<file path="config.mk">
export PLATFORM = asap7
export DESIGN_NAME = hazard_ctrl
export DESIGN_NICKNAME = d
export VERILOG_FILES = /design/src/rtl/pipeline_defs.sv /design/src/rtl/hazard_decode.sv /design/src/rtl/hazard_ctrl.sv
export SDC_FILE = /design/constraint.sdc
export NUM_CORES = 1
export LEC_CHECK = 0
export ABC_AREA = 1
export CAP_MARGIN = 20
export CORE_MARGIN = 1
export CORE_UTILIZATION = 61
export CORNER = BC
export DETAILED_ROUTE_END_ITERATION = 16
export DONT_BUFFER_PORTS = 1
export HOLD_SLACK_MARGIN = 2.0
export MAX_ROUTING_LAYER = M5
export PLACE_DENSITY = 0.84
export RECOVER_POWER = 25
export SLEW_MARGIN = 10
export SYNTH_ARGS = -nofsm -noshare
export SYNTH_HDL_FRONTEND = slang
export SYNTH_HIERARCHICAL = 1
export SYNTH_MINIMUM_KEEP_SIZE = 0
export SYNTH_SLANG_ARGS = --single-unit
</file>
<file path="constraint.sdc">
# times in ps, capacitances in fF
create_clock -name clk_i -period 290 [get_ports clk_i]
set_input_delay 14.5 -clock clk_i [delete_from_list [all_inputs] [get_ports clk_i]]
set_output_delay 14.5 -clock clk_i [all_outputs]
set_load 2 [all_outputs]
</file>
<file path="src/rtl/pipeline_defs.sv">
// Opcode groups, ALU op codes and decoded-instruction types shared by the
// instruction decoder and the hazard controller.
package pipeline_defs;

  localparam logic [2:0] GRP_LOAD   = 3'b000;
  localparam logic [2:0] GRP_I      = 3'b001;
  localparam logic [2:0] GRP_STORE  = 3'b010;
  localparam logic [2:0] GRP_R      = 3'b011;
  localparam logic [2:0] GRP_BRANCH = 3'b110;

  typedef enum logic [3:0] {
    ALU_ADD  = 4'd0,
    ALU_SUB  = 4'd1,
    ALU_AND  = 4'd2,
    ALU_OR   = 4'd3,
    ALU_XOR  = 4'd4,
    ALU_SLL  = 4'd5,
    ALU_SRL  = 4'd6,
    ALU_SRA  = 4'd7,
    ALU_SLT  = 4'd8,
    ALU_SLTU = 4'd9,
    ALU_MUL  = 4'd10
  } alu_op_e;

  typedef enum logic {
    ST_IDLE = 1'b0,
    ST_RUN  = 1'b1
  } hz_state_e;

  typedef struct packed {
    logic [4:0] rs1;
    logic [4:0] rs2;
    logic [4:0] rd;
    logic       uses_rs1;
    logic       uses_rs2;
    logic       is_load;
    logic       is_mul;
    logic       is_branch;
  } hz_dec_t;

endpackage

</file>
<file path="src/rtl/hazard_decode.sv">
// Combinational field extraction and hazard-relevant classification of the
// instruction sitting in IF/ID.
module hazard_decode
  import pipeline_defs::*;
(
  input  logic [31:0] instr_i,
  output hz_dec_t     dec_o
);

  logic [6:0] op;
  logic [2:0] grp;
  logic       unused_bits;

  assign op  = instr_i[6:0];
  assign grp = instr_i[6:4];

  // Funct bits that do not influence hazard detection.
  assign unused_bits = ^{instr_i[31], instr_i[29:26], instr_i[14:12]};

  always_comb begin
    dec_o           = '0;
    dec_o.rs1       = instr_i[19:15];
    dec_o.rs2       = instr_i[24:20];
    dec_o.rd        = instr_i[11:7];
    dec_o.uses_rs1  = (op != 7'd0);
    dec_o.uses_rs2  = (grp == GRP_R) || (grp == GRP_STORE) || (grp == GRP_BRANCH);
    dec_o.is_load   = (grp == GRP_LOAD) && (op != 7'd0);
    dec_o.is_mul    = (grp == GRP_R) && instr_i[25] && !instr_i[30];
    dec_o.is_branch = (grp == GRP_BRANCH);
  end

endmodule

</file>
<file path="src/rtl/hazard_ctrl.sv">
// Load-use, taken-branch and multi-cycle MUL hazard control for the 5-stage
// core; drives the decoder bubble and the front-end write enables.
module hazard_ctrl
  import pipeline_defs::*;
#(
  parameter int MUL_CYCLES = 1,
  parameter int CNT_W      = 16
) (
  input  logic             clk_i,
  input  logic             rst_i,
  input  logic             start_i,
  input  logic [31:0]      instr_i,
  input  logic             branch_taken_i,
  output logic             noop_o,
  output logic             pc_write_o,
  output logic             ifid_write_o,
  output logic             idex_write_o,
  output logic             ifid_flush_o,
  output logic             mul_busy_o,
  output logic [CNT_W-1:0] stall_cnt_o
);

  localparam logic [4:0] MUL_LOAD = 5'(MUL_CYCLES - 1);

  function automatic logic [CNT_W-1:0] sat_inc(input logic [CNT_W-1:0] v);
    return (&v) ? v : v + 1'b1;
  endfunction

  hz_dec_t dec;

  hazard_decode u_decode (
    .instr_i (instr_i),
    .dec_o   (dec)
  );

  hz_state_e        state_q, state_d;
  logic [4:0]       ex_rd_q, ex_rd_d;
  logic             ex_load_q, ex_load_d;
  logic [4:0]       mul_cnt_q, mul_cnt_d;
  logic [CNT_W-1:0] stall_cnt_q, stall_cnt_d;
  logic             load_use;

  assign load_use = ex_load_q && (ex_rd_q != 5'd0) &&
                    ((dec.uses_rs1 && (dec.rs1 == ex_rd_q)) ||
                     (dec.uses_rs2 && (dec.rs2 == ex_rd_q)));

  // Priority: MUL occupancy, then load-use, then taken-branch flush.
  always_comb begin
    noop_o       = 1'b1;
    pc_write_o   = 1'b0;
    ifid_write_o = 1'b0;
    idex_write_o = 1'b0;
    ifid_flush_o = 1'b0;
    mul_busy_o   = 1'b0;
    if (state_q == ST_RUN) begin
      if (mul_cnt_q != 5'd0) begin
        noop_o     = 1'b0;
        mul_busy_o = 1'b1;
      end else if (load_use) begin
        idex_write_o = 1'b1;
      end else begin
        noop_o       = 1'b0;
        pc_write_o   = 1'b1;
        ifid_write_o = 1'b1;
        idex_write_o = 1'b1;
        ifid_flush_o = dec.is_branch && branch_taken_i;
      end
    end
  end

  always_comb begin
    state_d     = state_q;
    ex_rd_d     = ex_rd_q;
    ex_load_d   = ex_load_q;
    mul_cnt_d   = mul_cnt_q;
    stall_cnt_d = stall_cnt_q;

    if ((state_q == ST_IDLE) && start_i)
      state_d = ST_RUN;

    if (idex_write_o) begin
      ex_rd_d   = noop_o ? 5'd0 : dec.rd;
      ex_load_d = noop_o ? 1'b0 : dec.is_load;
    end

    if (mul_cnt_q != 5'd0)
      mul_cnt_d = mul_cnt_q - 5'd1;
    else if (idex_write_o && !noop_o && dec.is_mul)
      mul_cnt_d = MUL_LOAD;

    if ((state_q == ST_RUN) && !pc_write_o)
      stall_cnt_d = sat_inc(stall_cnt_q);
  end

  always_ff @(posedge clk_i) begin
    if (rst_i) begin
      state_q     <= ST_IDLE;
      ex_rd_q     <= 5'd0;
      ex_load_q   <= 1'b0;
      mul_cnt_q   <= 5'd0;
      stall_cnt_q <= '0;
    end else begin
      state_q     <= state_d;
      ex_rd_q     <= ex_rd_d;
      ex_load_q   <= ex_load_d;
      mul_cnt_q   <= mul_cnt_d;
      stall_cnt_q <= stall_cnt_d;
    end
  end

  assign stall_cnt_o = stall_cnt_q;

endmodule

</file>
==> impl_metrics.csv, run 1 <==
group,metric,value,unit
setup_path,worst_setup_path_end_kind,"primary output",
logic_synthesis,syn_area_per_cell,0.126,um^2
flow_run,maxCapViolCount,0,
logic_synthesis,synthCells,236,
timing,timing.setup.tns,0,ps
grt,grt_remaining_overflow,0,
cells_and_area,final_nets,271,
setup_path,critical_path_class,"flop to primary output",
grt,use_m3,15.3,%
placement,gp_congestion,0.548,
setup_path,critical_path.cell_chain,"XOR2x2, AND3x1, NAND2x1, AOI21x1, NOR2x1, AND3x1",
setup_path,cpMostUsedCell,"AND3x1",
grt,grt_max_degree,19,
power_and_ir_drop,power.leakage,19.1,nW
timing,finalClockSkew,3.19,ps
floorplanning,start_util,63.5,%
run_status,outcome,"finished, final reports clean",
hold_path,hold_end,"stall_cnt_o[1]",
routing,wl,450,um
timing,rsz0062_at_grt,"no",
routing,drt_first_pass_iters,2,
setup_path,critPathLaunchType,"flop",
setup_path,r2r_end,"stall_cnt_o[4]",
timing,slew_viol_final,0,
clocking,cts_htree_levels,1,
placement,io_buffer_count,0,
floorplanning,die_w,8.99,um
clocking,clk_latency,39,ps
setup_path,cp_slowest_cell,"DFFHQNx1",
timing,min_period_over_period,83.7,%
grt,groute.usage.overall,9.61,%
clocking,clk_pin_slew,36,ps
hold_path,hold_depth,2,
hold_path,min_from,"rst_i",
timing,hold_viol_final,0,
clocking,cts_max_path_buffers,2,
setup_path,path_max_fanout,9,
clocking,cts-root-buf,"BUFx2",
clocking,cts_tree,"done",
cells_and_area,layout-drive-gt1-share,32.9,%
setup_path,ff2ff_path_depth,8,
setup_path,crit_buf_inv,0,
hold_path,min-delay-path-class,"input port to flop",
routing,postRouteAntennaNets,0,
clocking,numCtsBuffers,3,
floorplanning,fp.dieH,8.99,um
cells_and_area,syn_to_final_growth,3.32,%
routing,dr_total_vias,1762,
clocking,cts_sinks,28,
routing,drc,0,
clocking,cts_setup_buffers,0,
power_and_ir_drop,irDropWorstVdd,2640,uV
setup_path,cp.arrival,228,ps
routing,viasPerCell,6.20,
routing,drtIter0Drc,23,
setup_path,cpLargestDelayFamily,"simple AND/OR/NAND/NOR gates",
setup_path,r2r_setup_slack,49,ps
floorplanning,ios,58,
clocking,hold_buffers,14,
power_and_ir_drop,p_per_area,8490,nW/um^2
setup_path,cp.required,276,ps
timing,maxSlewHeadroom,69.3,%
timing,fmax,4.12,GHz
grt,globalRoutem2Util,14.4,%
timing,post-route-min-period,243,ps
placement,dp_hpwl,346,um
floorplanning,row_count,25,
floorplanning,core-area,47.0,um^2
grt,grt_busiest_layer,"M3",
logic_synthesis,synth_nets,272,
logic_synthesis,netlist_area,29.8,um^2
cells_and_area,n_antenna_cell,0,
grt,grt_pass1_wl,750,um
grt,grt_pass1_vias,1790,
timing,tightest_slew,98.1,ps
timing,finalSetupViolCount,0,
timing,whs,3.98,ps
setup_path,crit_path_max_incr_delay,58,ps
setup_path,reg2reg_from,"stall_cnt_o[0]",
clocking,ctsResizeCount,0,
floorplanning,dieArea,80.9,um^2
logic_synthesis,ys_warn_count,33,
grt,use_m4,3.46,%
power_and_ir_drop,finalPower,0.262,mW
routing,detail_route.wl_per_cell,1.58,um
[stage by stage]
step | instances | setup slack, ps | instance area (um^2) | util [%]
floorplan | 236 | 68.1 | 29.8 | -
finish | 284 | 47.2 | 30.8 | 65.6
global route | 284 | 38.6 | 30.8 | 65.6
CTS | 284 | 46.5 | 31.0 | 65.8
detailed placement | 266 | 54.2 | 29.6 | 63.0
global placement | 266 | 54.7 | 29.6 | 63.0
[layer usage]
metal	wire [um]	share of wire [%]
M7	0	0
M6	0	0
M5	25	5.6
M4	41	9.1
M3	216	48
M2	167	37
[flip-flops by register name (all words and copies together) (netlist names)]
| register | count |
|---|---|
| state_q | 1 |
| ex_load_q | 1 |
| mul_cnt_q | 5 |
| ex_rd_q | 5 |
| stall_cnt_o | 16 |
[cells in the final DEF, fill, tap and decap left out, drive strengths merged]
master / count
INV: 30
DFFHQN: 28
NOR2: 28
NAND2: 26
AOI21: 21
BUF: 19
OAI21: 17
XOR2: 15
AND2: 14
AND3: 11
AO21: 9
NOR3: 5
XNOR2: 3
NAND3: 3
OA21: 2
OAI22: 1
AO32: 1
OA211: 1
[report_power, final]
| part | switching (mW) | internal (mW) | leakage, nW | total, mW |
|---|---|---|---|---|
| Sequential | 0.00424 | 0.148 | 4.60 | 0.152 |
| Combinational | 0.0253 | 0.0211 | 14.3 | 0.0465 |
| Clock | 0.0467 | 0.0164 | 0.179 | 0.0631 |
| Total | 0.0762 | 0.186 | 19.1 | 0.262 |
[cell type report]
type | instances | area [um^2]
inverter | 29 | 1.31
multi-input combinational | 157 | 18.4
timing repair buffer | 16 | 1.20
clock inverter | 1 | 0.0729
tap | 50 | 1.46
fill | 263 | 16.2
clock buffer | 3 | 0.219
sequential | 28 | 8.16
[worst max-delay path by stage]
stage                         startpoint         endpoint  slack [ps]  cells past startpoint
after floorplan               ex_rd_q[3]  stall_cnt_o[14]          68                      9
after global placement    stall_cnt_o[0]   stall_cnt_o[1]          55                      8
after detailed placement  stall_cnt_o[4]   stall_cnt_o[1]          54                      8
after CTS                     ex_rd_q[1]     ifid_flush_o          47                      6
after global routing          ex_rd_q[1]     ifid_flush_o          39                      6
final                         ex_rd_q[1]     ifid_flush_o          47                      6
[worst reg2reg max path, delay by kind of cell, from the launching register on]
family           cells  stage delay, ps
AO/OA/AOI/OAI        1              11
flip-flops           1              56
AND/OR/NAND/NOR      7             163
No activity file was read; power rests on OpenSTA's default activity.
==> inputs of run 2 (changes only) <==
- clock period: 290 -> 235 ps (I/O delays scaled with it)
==> impl_metrics.csv, run 2 (synthesis results as in run 1) <==
group,metric,value,unit
hold_path,hold_depth,5,
routing,drt_first_pass_iters,2,
setup_path,cp.arrival,216,ps
routing,routedLengthm2,165,um
clocking,clk_pin_slew,34,ps
timing,hold_viol_final,0,
placement,dp_hpwl,336,um
cells_and_area,n_antenna_cell,0,
floorplanning,ios,58,
setup_path,path_max_fanout,9,
power_and_ir_drop,power.leakage,19.7,nW
timing,post-route-min-period,228,ps
clocking,clk_latency,38,ps
grt,groute.usage.overall,9.33,%
routing,viasPerCell,6.19,
setup_path,critPathLaunchType,"flop",
power_and_ir_drop,finalPower,0.331,mW
placement,io_buffer_count,0,
setup_path,r2r_setup_slack,12,ps
grt,grt_remaining_overflow,0,
timing,finalSetupViolCount,0,
timing,slew_viol_final,0,
timing,rsz0062_at_grt,"no",
cells_and_area,final_nets,273,
floorplanning,core-area,47.0,um^2
grt,grt_pass1_vias,1767,
cells_and_area,final_common_cell,"INVx1",
clocking,cts_setup_buffers,0,
grt,grt_max_degree,19,
grt,grt_pass1_wl,736,um
routing,drc,0,
floorplanning,dieArea,80.9,um^2
setup_path,critical_path_class,"flop to primary output",
setup_path,critical_path.cell_chain,"XOR2x2, AND3x1, NAND2x1, AOI21x1, NOR2x2, AND3x1",
setup_path,ff2ff_path_depth,9,
clocking,cts-root-buf,"BUFx2",
floorplanning,row_count,25,
clocking,cts_tree,"done",
timing,fmax,4.39,GHz
routing,dr_wl_m3,209,um
routing,postRouteAntennaNets,0,
clocking,cts_max_path_buffers,2,
setup_path,worst_setup_path_end_kind,"primary output",
floorplanning,die_w,8.99,um
run_status,outcome,"finished, final reports clean",
routing,drtIter0Drc,32,
timing,finalClockSkew,3.10,ps
cells_and_area,syn_to_final_growth,5.13,%
routing,detail_route.wl_per_cell,1.54,um
floorplanning,fp.dieH,8.99,um
cells_and_area,largest_register_ffs,16,
clocking,cts_sinks,28,
routing,wl,440,um
setup_path,cp_slowest_cell,"DFFHQNx2",
floorplanning,start_util,63.5,%
hold_path,min-delay-path-class,"input port to flop",
timing,timing.setup.tns,0,ps
timing,maxSlewHeadroom,72.9,%
setup_path,cpMostUsedCell,"AND3x1",
timing,min_period_over_period,96.8,%
cells_and_area,layout-drive-gt1-share,35.6,%
clocking,numCtsBuffers,3,
setup_path,crit_path_max_incr_delay,57,ps
setup_path,cp.required,223,ps
placement,gp_congestion,0.550,
power_and_ir_drop,irDropWorstVdd,3360,uV
power_and_ir_drop,p_per_area,10600,nW/um^2
clocking,cts_htree_levels,1,
timing,tightest_slew,86.7,ps
routing,dr_total_vias,1769,
flow_run,maxCapViolCount,0,
routing,wl_m4,42,um
cells_and_area,layout_common_cells,"INVx1 (27), DFFHQNx1 (25), NOR2x1 (23), AOI21x1 (21), BUFx2 (18)",
[run 2: cell count changes in the layout (fill, tap and decap cells not counted), sizes merged]
cell and change:
BUF +3, INV -1
[run 2: timing repair]
item | in CTS | in global routing
endpoints found under the hold margin | 27 | 0
gates resized for setup | 1 | 3
endpoints found under the setup margin | 1 | 1
hold buffers | 15 | 0
[run 2: layer usage]
metal,track usage [%],vias to the layer above,share of wire (%)
M1,-,727,-
M2,14.5,926,38
M3,14.9,92,48
M4,3.25,24,9.5
M5,2.03,0,5.2
M6,-,0,0
M7,-,-,0
[run 2: final timing paths]
path	from	end
max	ex_rd_q[1]	ifid_flush_o
min	instr_i[4]	ex_load_q
max reg2reg	stall_cnt_o[4]	stall_cnt_o[0]
min reg2reg	mul_cnt_q[4]	mul_cnt_q[4]
[run 2: area by class of cell]
class	count	area, um^2
clock buffers	4	0.335
fillers	241	15.6
inverters	29	1.31
multi-input cells	157	18.6
flip-flops and latches	28	8.21
well taps	50	1.46
repair buffers	18	1.47
[run 2: critical path: cells and delay by family (launching register included)]
kind,cells,cell delay [ps]
AO/OA/AOI/OAI,1,18
XOR/XNOR,1,28
flip-flops,1,57
AND/OR/NAND/NOR,4,71
[run 2: report_power, final]
group	internal (mW)	switching, mW	leakage [nW]
combinational	0.0280	0.0319	14.8
clock	0.0278	0.0553	0.217
sequential	0.183	0.00522	4.73
[run 2: stage by stage]
stage	instance area [um^2]	cells	setup WS, ps	utilization (%)	hold WS (ps)
floorplan	29.8	236	13.1	-	16.9
global placement	29.8	267	17.0	63.5	8.98
detailed placement	29.8	267	15.7	63.5	9.34
CTS	31.3	286	4.95	66.6	2.32
global route	31.4	286	0.618	66.7	3.70
finish	31.4	286	7.41	66.7	2.64
==> inputs of run 3 (changes only) <==
- PLACE_DENSITY: 0.84 -> 0.79
- SYNTH_HIERARCHICAL: 1 -> not set
- SYNTH_MINIMUM_KEEP_SIZE: 0 -> not set
==> impl_metrics.csv, run 3 <==
group,metric,value,unit
floorplanning,fp.dieH,9.12,um
logic_synthesis,yosysMostFrequentCell,"NOR2x1",
clocking,cts-root-buf,"BUFx2",
timing,tightest_slew,77.5,ps
grt,groute.usage.overall,9.48,%
logic_synthesis,synthCells,235,
logic_synthesis,ys.flop_type,"DFFHQNx1",
logic_synthesis,synth_top_area_cell,"DFFHQNx1",
clocking,cts_sinks,28,
power_and_ir_drop,switching_share,28.3,%
clocking,clk_latency,40,ps
logic_synthesis,netlist_area,30.9,um^2
routing,postRouteAntennaNets,0,
flow_run,maxCapViolCount,0,
cells_and_area,layout-drive-gt1-share,37.2,%
setup_path,worst_setup_path_end_kind,"primary output",
clocking,cts_max_path_buffers,2,
floorplanning,dieArea,83.2,um^2
timing,post-route-min-period,233,ps
cells_and_area,finalNonFillerCells,318,
setup_path,cp.required,223,ps
cells_and_area,largest_register_ffs,16,
power_and_ir_drop,power.leakage,22.9,nW
logic_synthesis,synth_cell_types,33,
setup_path,crit_buf_inv,1,
timing,slew_viol_final,0,
timing,timing.setup.tns,0,ps
setup_path,critical_path.cell_chain,"BUFx6f, XNOR2x2, NOR2x1, NAND3x1, AOI21x1, NOR2x2, AND4x1",
clocking,cts_htree_levels,1,
cells_and_area,syn_to_final_growth,12.8,%
setup_path,critPathLaunchType,"flop",
routing,wl_m4,37,um
routing,dr.max_layer_used,"M5",
floorplanning,die_w,9.12,um
placement,dp_cells,282,
routing,wl,509,um
logic_synthesis,yosysTopAreaCellShare,26.4,%
floorplanning,ios,58,
routing,dr_wl_m3,247,um
cells_and_area,final_util,70.3,%
power_and_ir_drop,intPower,0.250,mW
logic_synthesis,syn_area_per_cell,0.132,um^2
setup_path,cp.arrival,221,ps
logic_synthesis,ys_ff_latch,28,
routing,routedLengthm2,196,um
clocking,cts_tree,"done",
routing,drt_first_pass_iters,3,
timing,finalClockSkew,4.05,ps
logic_synthesis,synthTopCellsByCount,"NOR2x1 (34), DFFHQNx1 (28), AOI21x1 (21), INVx1 (21), OAI21x1 (18)",
grt,grt_max_degree,17,
hold_path,min-delay-path-class,"input port to flop",
power_and_ir_drop,p_seq_share,53.7,%
routing,drc,0,
power_and_ir_drop,p_per_area,9990,nW/um^2
power_and_ir_drop,irDropWorstVdd,2860,uV
floorplanning,start_util,62.3,%
power_and_ir_drop,power.switching,0.0987,mW
routing,detail_route.wl_per_cell,1.60,um
logic_synthesis,synth_nets,271,
setup_path,cp_slowest_cell,"DFFHQNx2",
routing,dr_total_vias,1993,
logic_synthesis,synthArstFlopShare,0,%
run_status,outcome,"finished, final reports clean",
routing,drtIter0Drc,21,
grt,grt_pass1_wl,813,um
floorplanning,core-area,49.7,um^2
placement,gp_congestion,0.546,
cells_and_area,final_common_cell,"NOR2x1",
grt,grt_remaining_overflow,0,
placement,dp_hpwl,360,um
setup_path,crit_path_max_incr_delay,54,ps
power_and_ir_drop,clockPowerShare,24.0,%
timing,hold_viol_final,0,
grt,grt_pass1_vias,1879,
cells_and_area,layout_common_cells,"NOR2x1 (33), DFFHQNx1 (25), INVx1 (24), AOI21x1 (21), BUFx2 (21)",
cells_and_area,final_nets,303,
cells_and_area,n_antenna_cell,0,
timing,min_period_over_period,99.1,%
routing,viasPerCell,6.27,
power_and_ir_drop,comb_power_share,22.4,%
clocking,numCtsBuffers,3,
timing,maxSlewHeadroom,75.8,%
timing,fmax,4.29,GHz
setup_path,path_max_fanout,7,
floorplanning,row_count,26,
setup_path,critical_path_class,"flop to primary output",
logic_synthesis,synthTopCellsByArea,"DFFHQNx1 (26%), NOR2x1 (9.6%), NAND3x1 (8.8%)",
logic_synthesis,ys_warn_count,1,
clocking,clk_pin_slew,36,ps
timing,finalSetupViolCount,0,
logic_synthesis,ys_seq_area_share,26.4,%
placement,io_buffer_count,0,
setup_path,cpLargestDelayFamily,"simple AND/OR/NAND/NOR gates",
## run 3: per-stage QoR
| step | instance area, um^2 | power, mW | setup slack [ps] | hold slack [ps] |
|---|---|---|---|---|
| CTS | 33.7 | 0.344 | 0.191 | 6.38 |
| finish | 34.9 | 0.348 | 2.03 | 5.91 |
| detailed placement | 31.9 | 0.256 | 2.17 | 8.52 |
| global placement | 31.9 | 0.255 | 5.79 | 7.85 |
| global route | 34.9 | 0.356 | -3.43 | 5.43 |
| floorplan | 30.9 | 0.254 | 8.87 | 16.9 |
## run 3: kinds of logic (layout without fill, tap and decap cells)
family	after synthesis	after routing	share of synthesized area (%)
AOI/OAI and AO/OA	51	51	18.4
xor gates and xnor gates	21	21	10.9
buffers and inverters	38	69	8.72
and+or+nand+nor	97	97	35.6
DFF	28	28	26.4
## run 3: repair_timing
action                     4_1_cts  5_1_grt
setup buffers                    1       14
hold buffers                    18        0
hold endpoints to repair        25        0
setup endpoints to repair        3       18
pin swaps                        1        4
gates resized for setup          3        1
## run 3: path summary, 6_finish.rpt
| check | cells past startpoint | endpoint | start | slack, ps |
|---|---|---|---|---|
| min | 4 | ex_rd_q[0] | instr_i[7] | 6 |
| max reg2reg | 9 | stall_cnt_o[8] | stall_cnt_o[4] | 11 |
| min reg2reg | 1 | mul_cnt_q[0] | mul_cnt_q[0] | 44 |
| max | 7 | ifid_flush_o | ex_rd_q[4] | 2 |
## run 3: per-layer routing
layer,GRT usage (%),vias up
M1,-,806
M6,-,0
M5,2.45,0
M3,14.4,93
M4,2.39,35
M7,-,-
M2,16.2,1059
## run 3: power by group through the flow
stage | Combinational (mW) | Sequential, mW | Clock (mW)
4_1_cts | 0.0728 | 0.188 | 0.0839
5_1_grt | 0.0811 | 0.187 | 0.0872
6_report | 0.0780 | 0.187 | 0.0835
3_5_place_dp | 0.0612 | 0.194 | 0
2_1_floorplan | 0.0617 | 0.192 | 0
3_3_place_gp | 0.0608 | 0.194 | 0
## run 3: cell type report
type,instances,area (um^2)
flip-flops and latches,28,8.21
multi-input cells,169,20.1
fillers,265,14.8
clock buffers,4,0.335
well taps,52,1.52
repair buffers,39,3.44
inverters,26,1.25
## run 3: worst reg2reg max path: cells and delay by family, from the launching register on
family | cells | stage delay (ps)
AOI/OAI and AO/OA | 1 | 10
buffers and inverters | 1 | 23
and+or+nand+nor | 7 | 127
DFF | 1 | 54
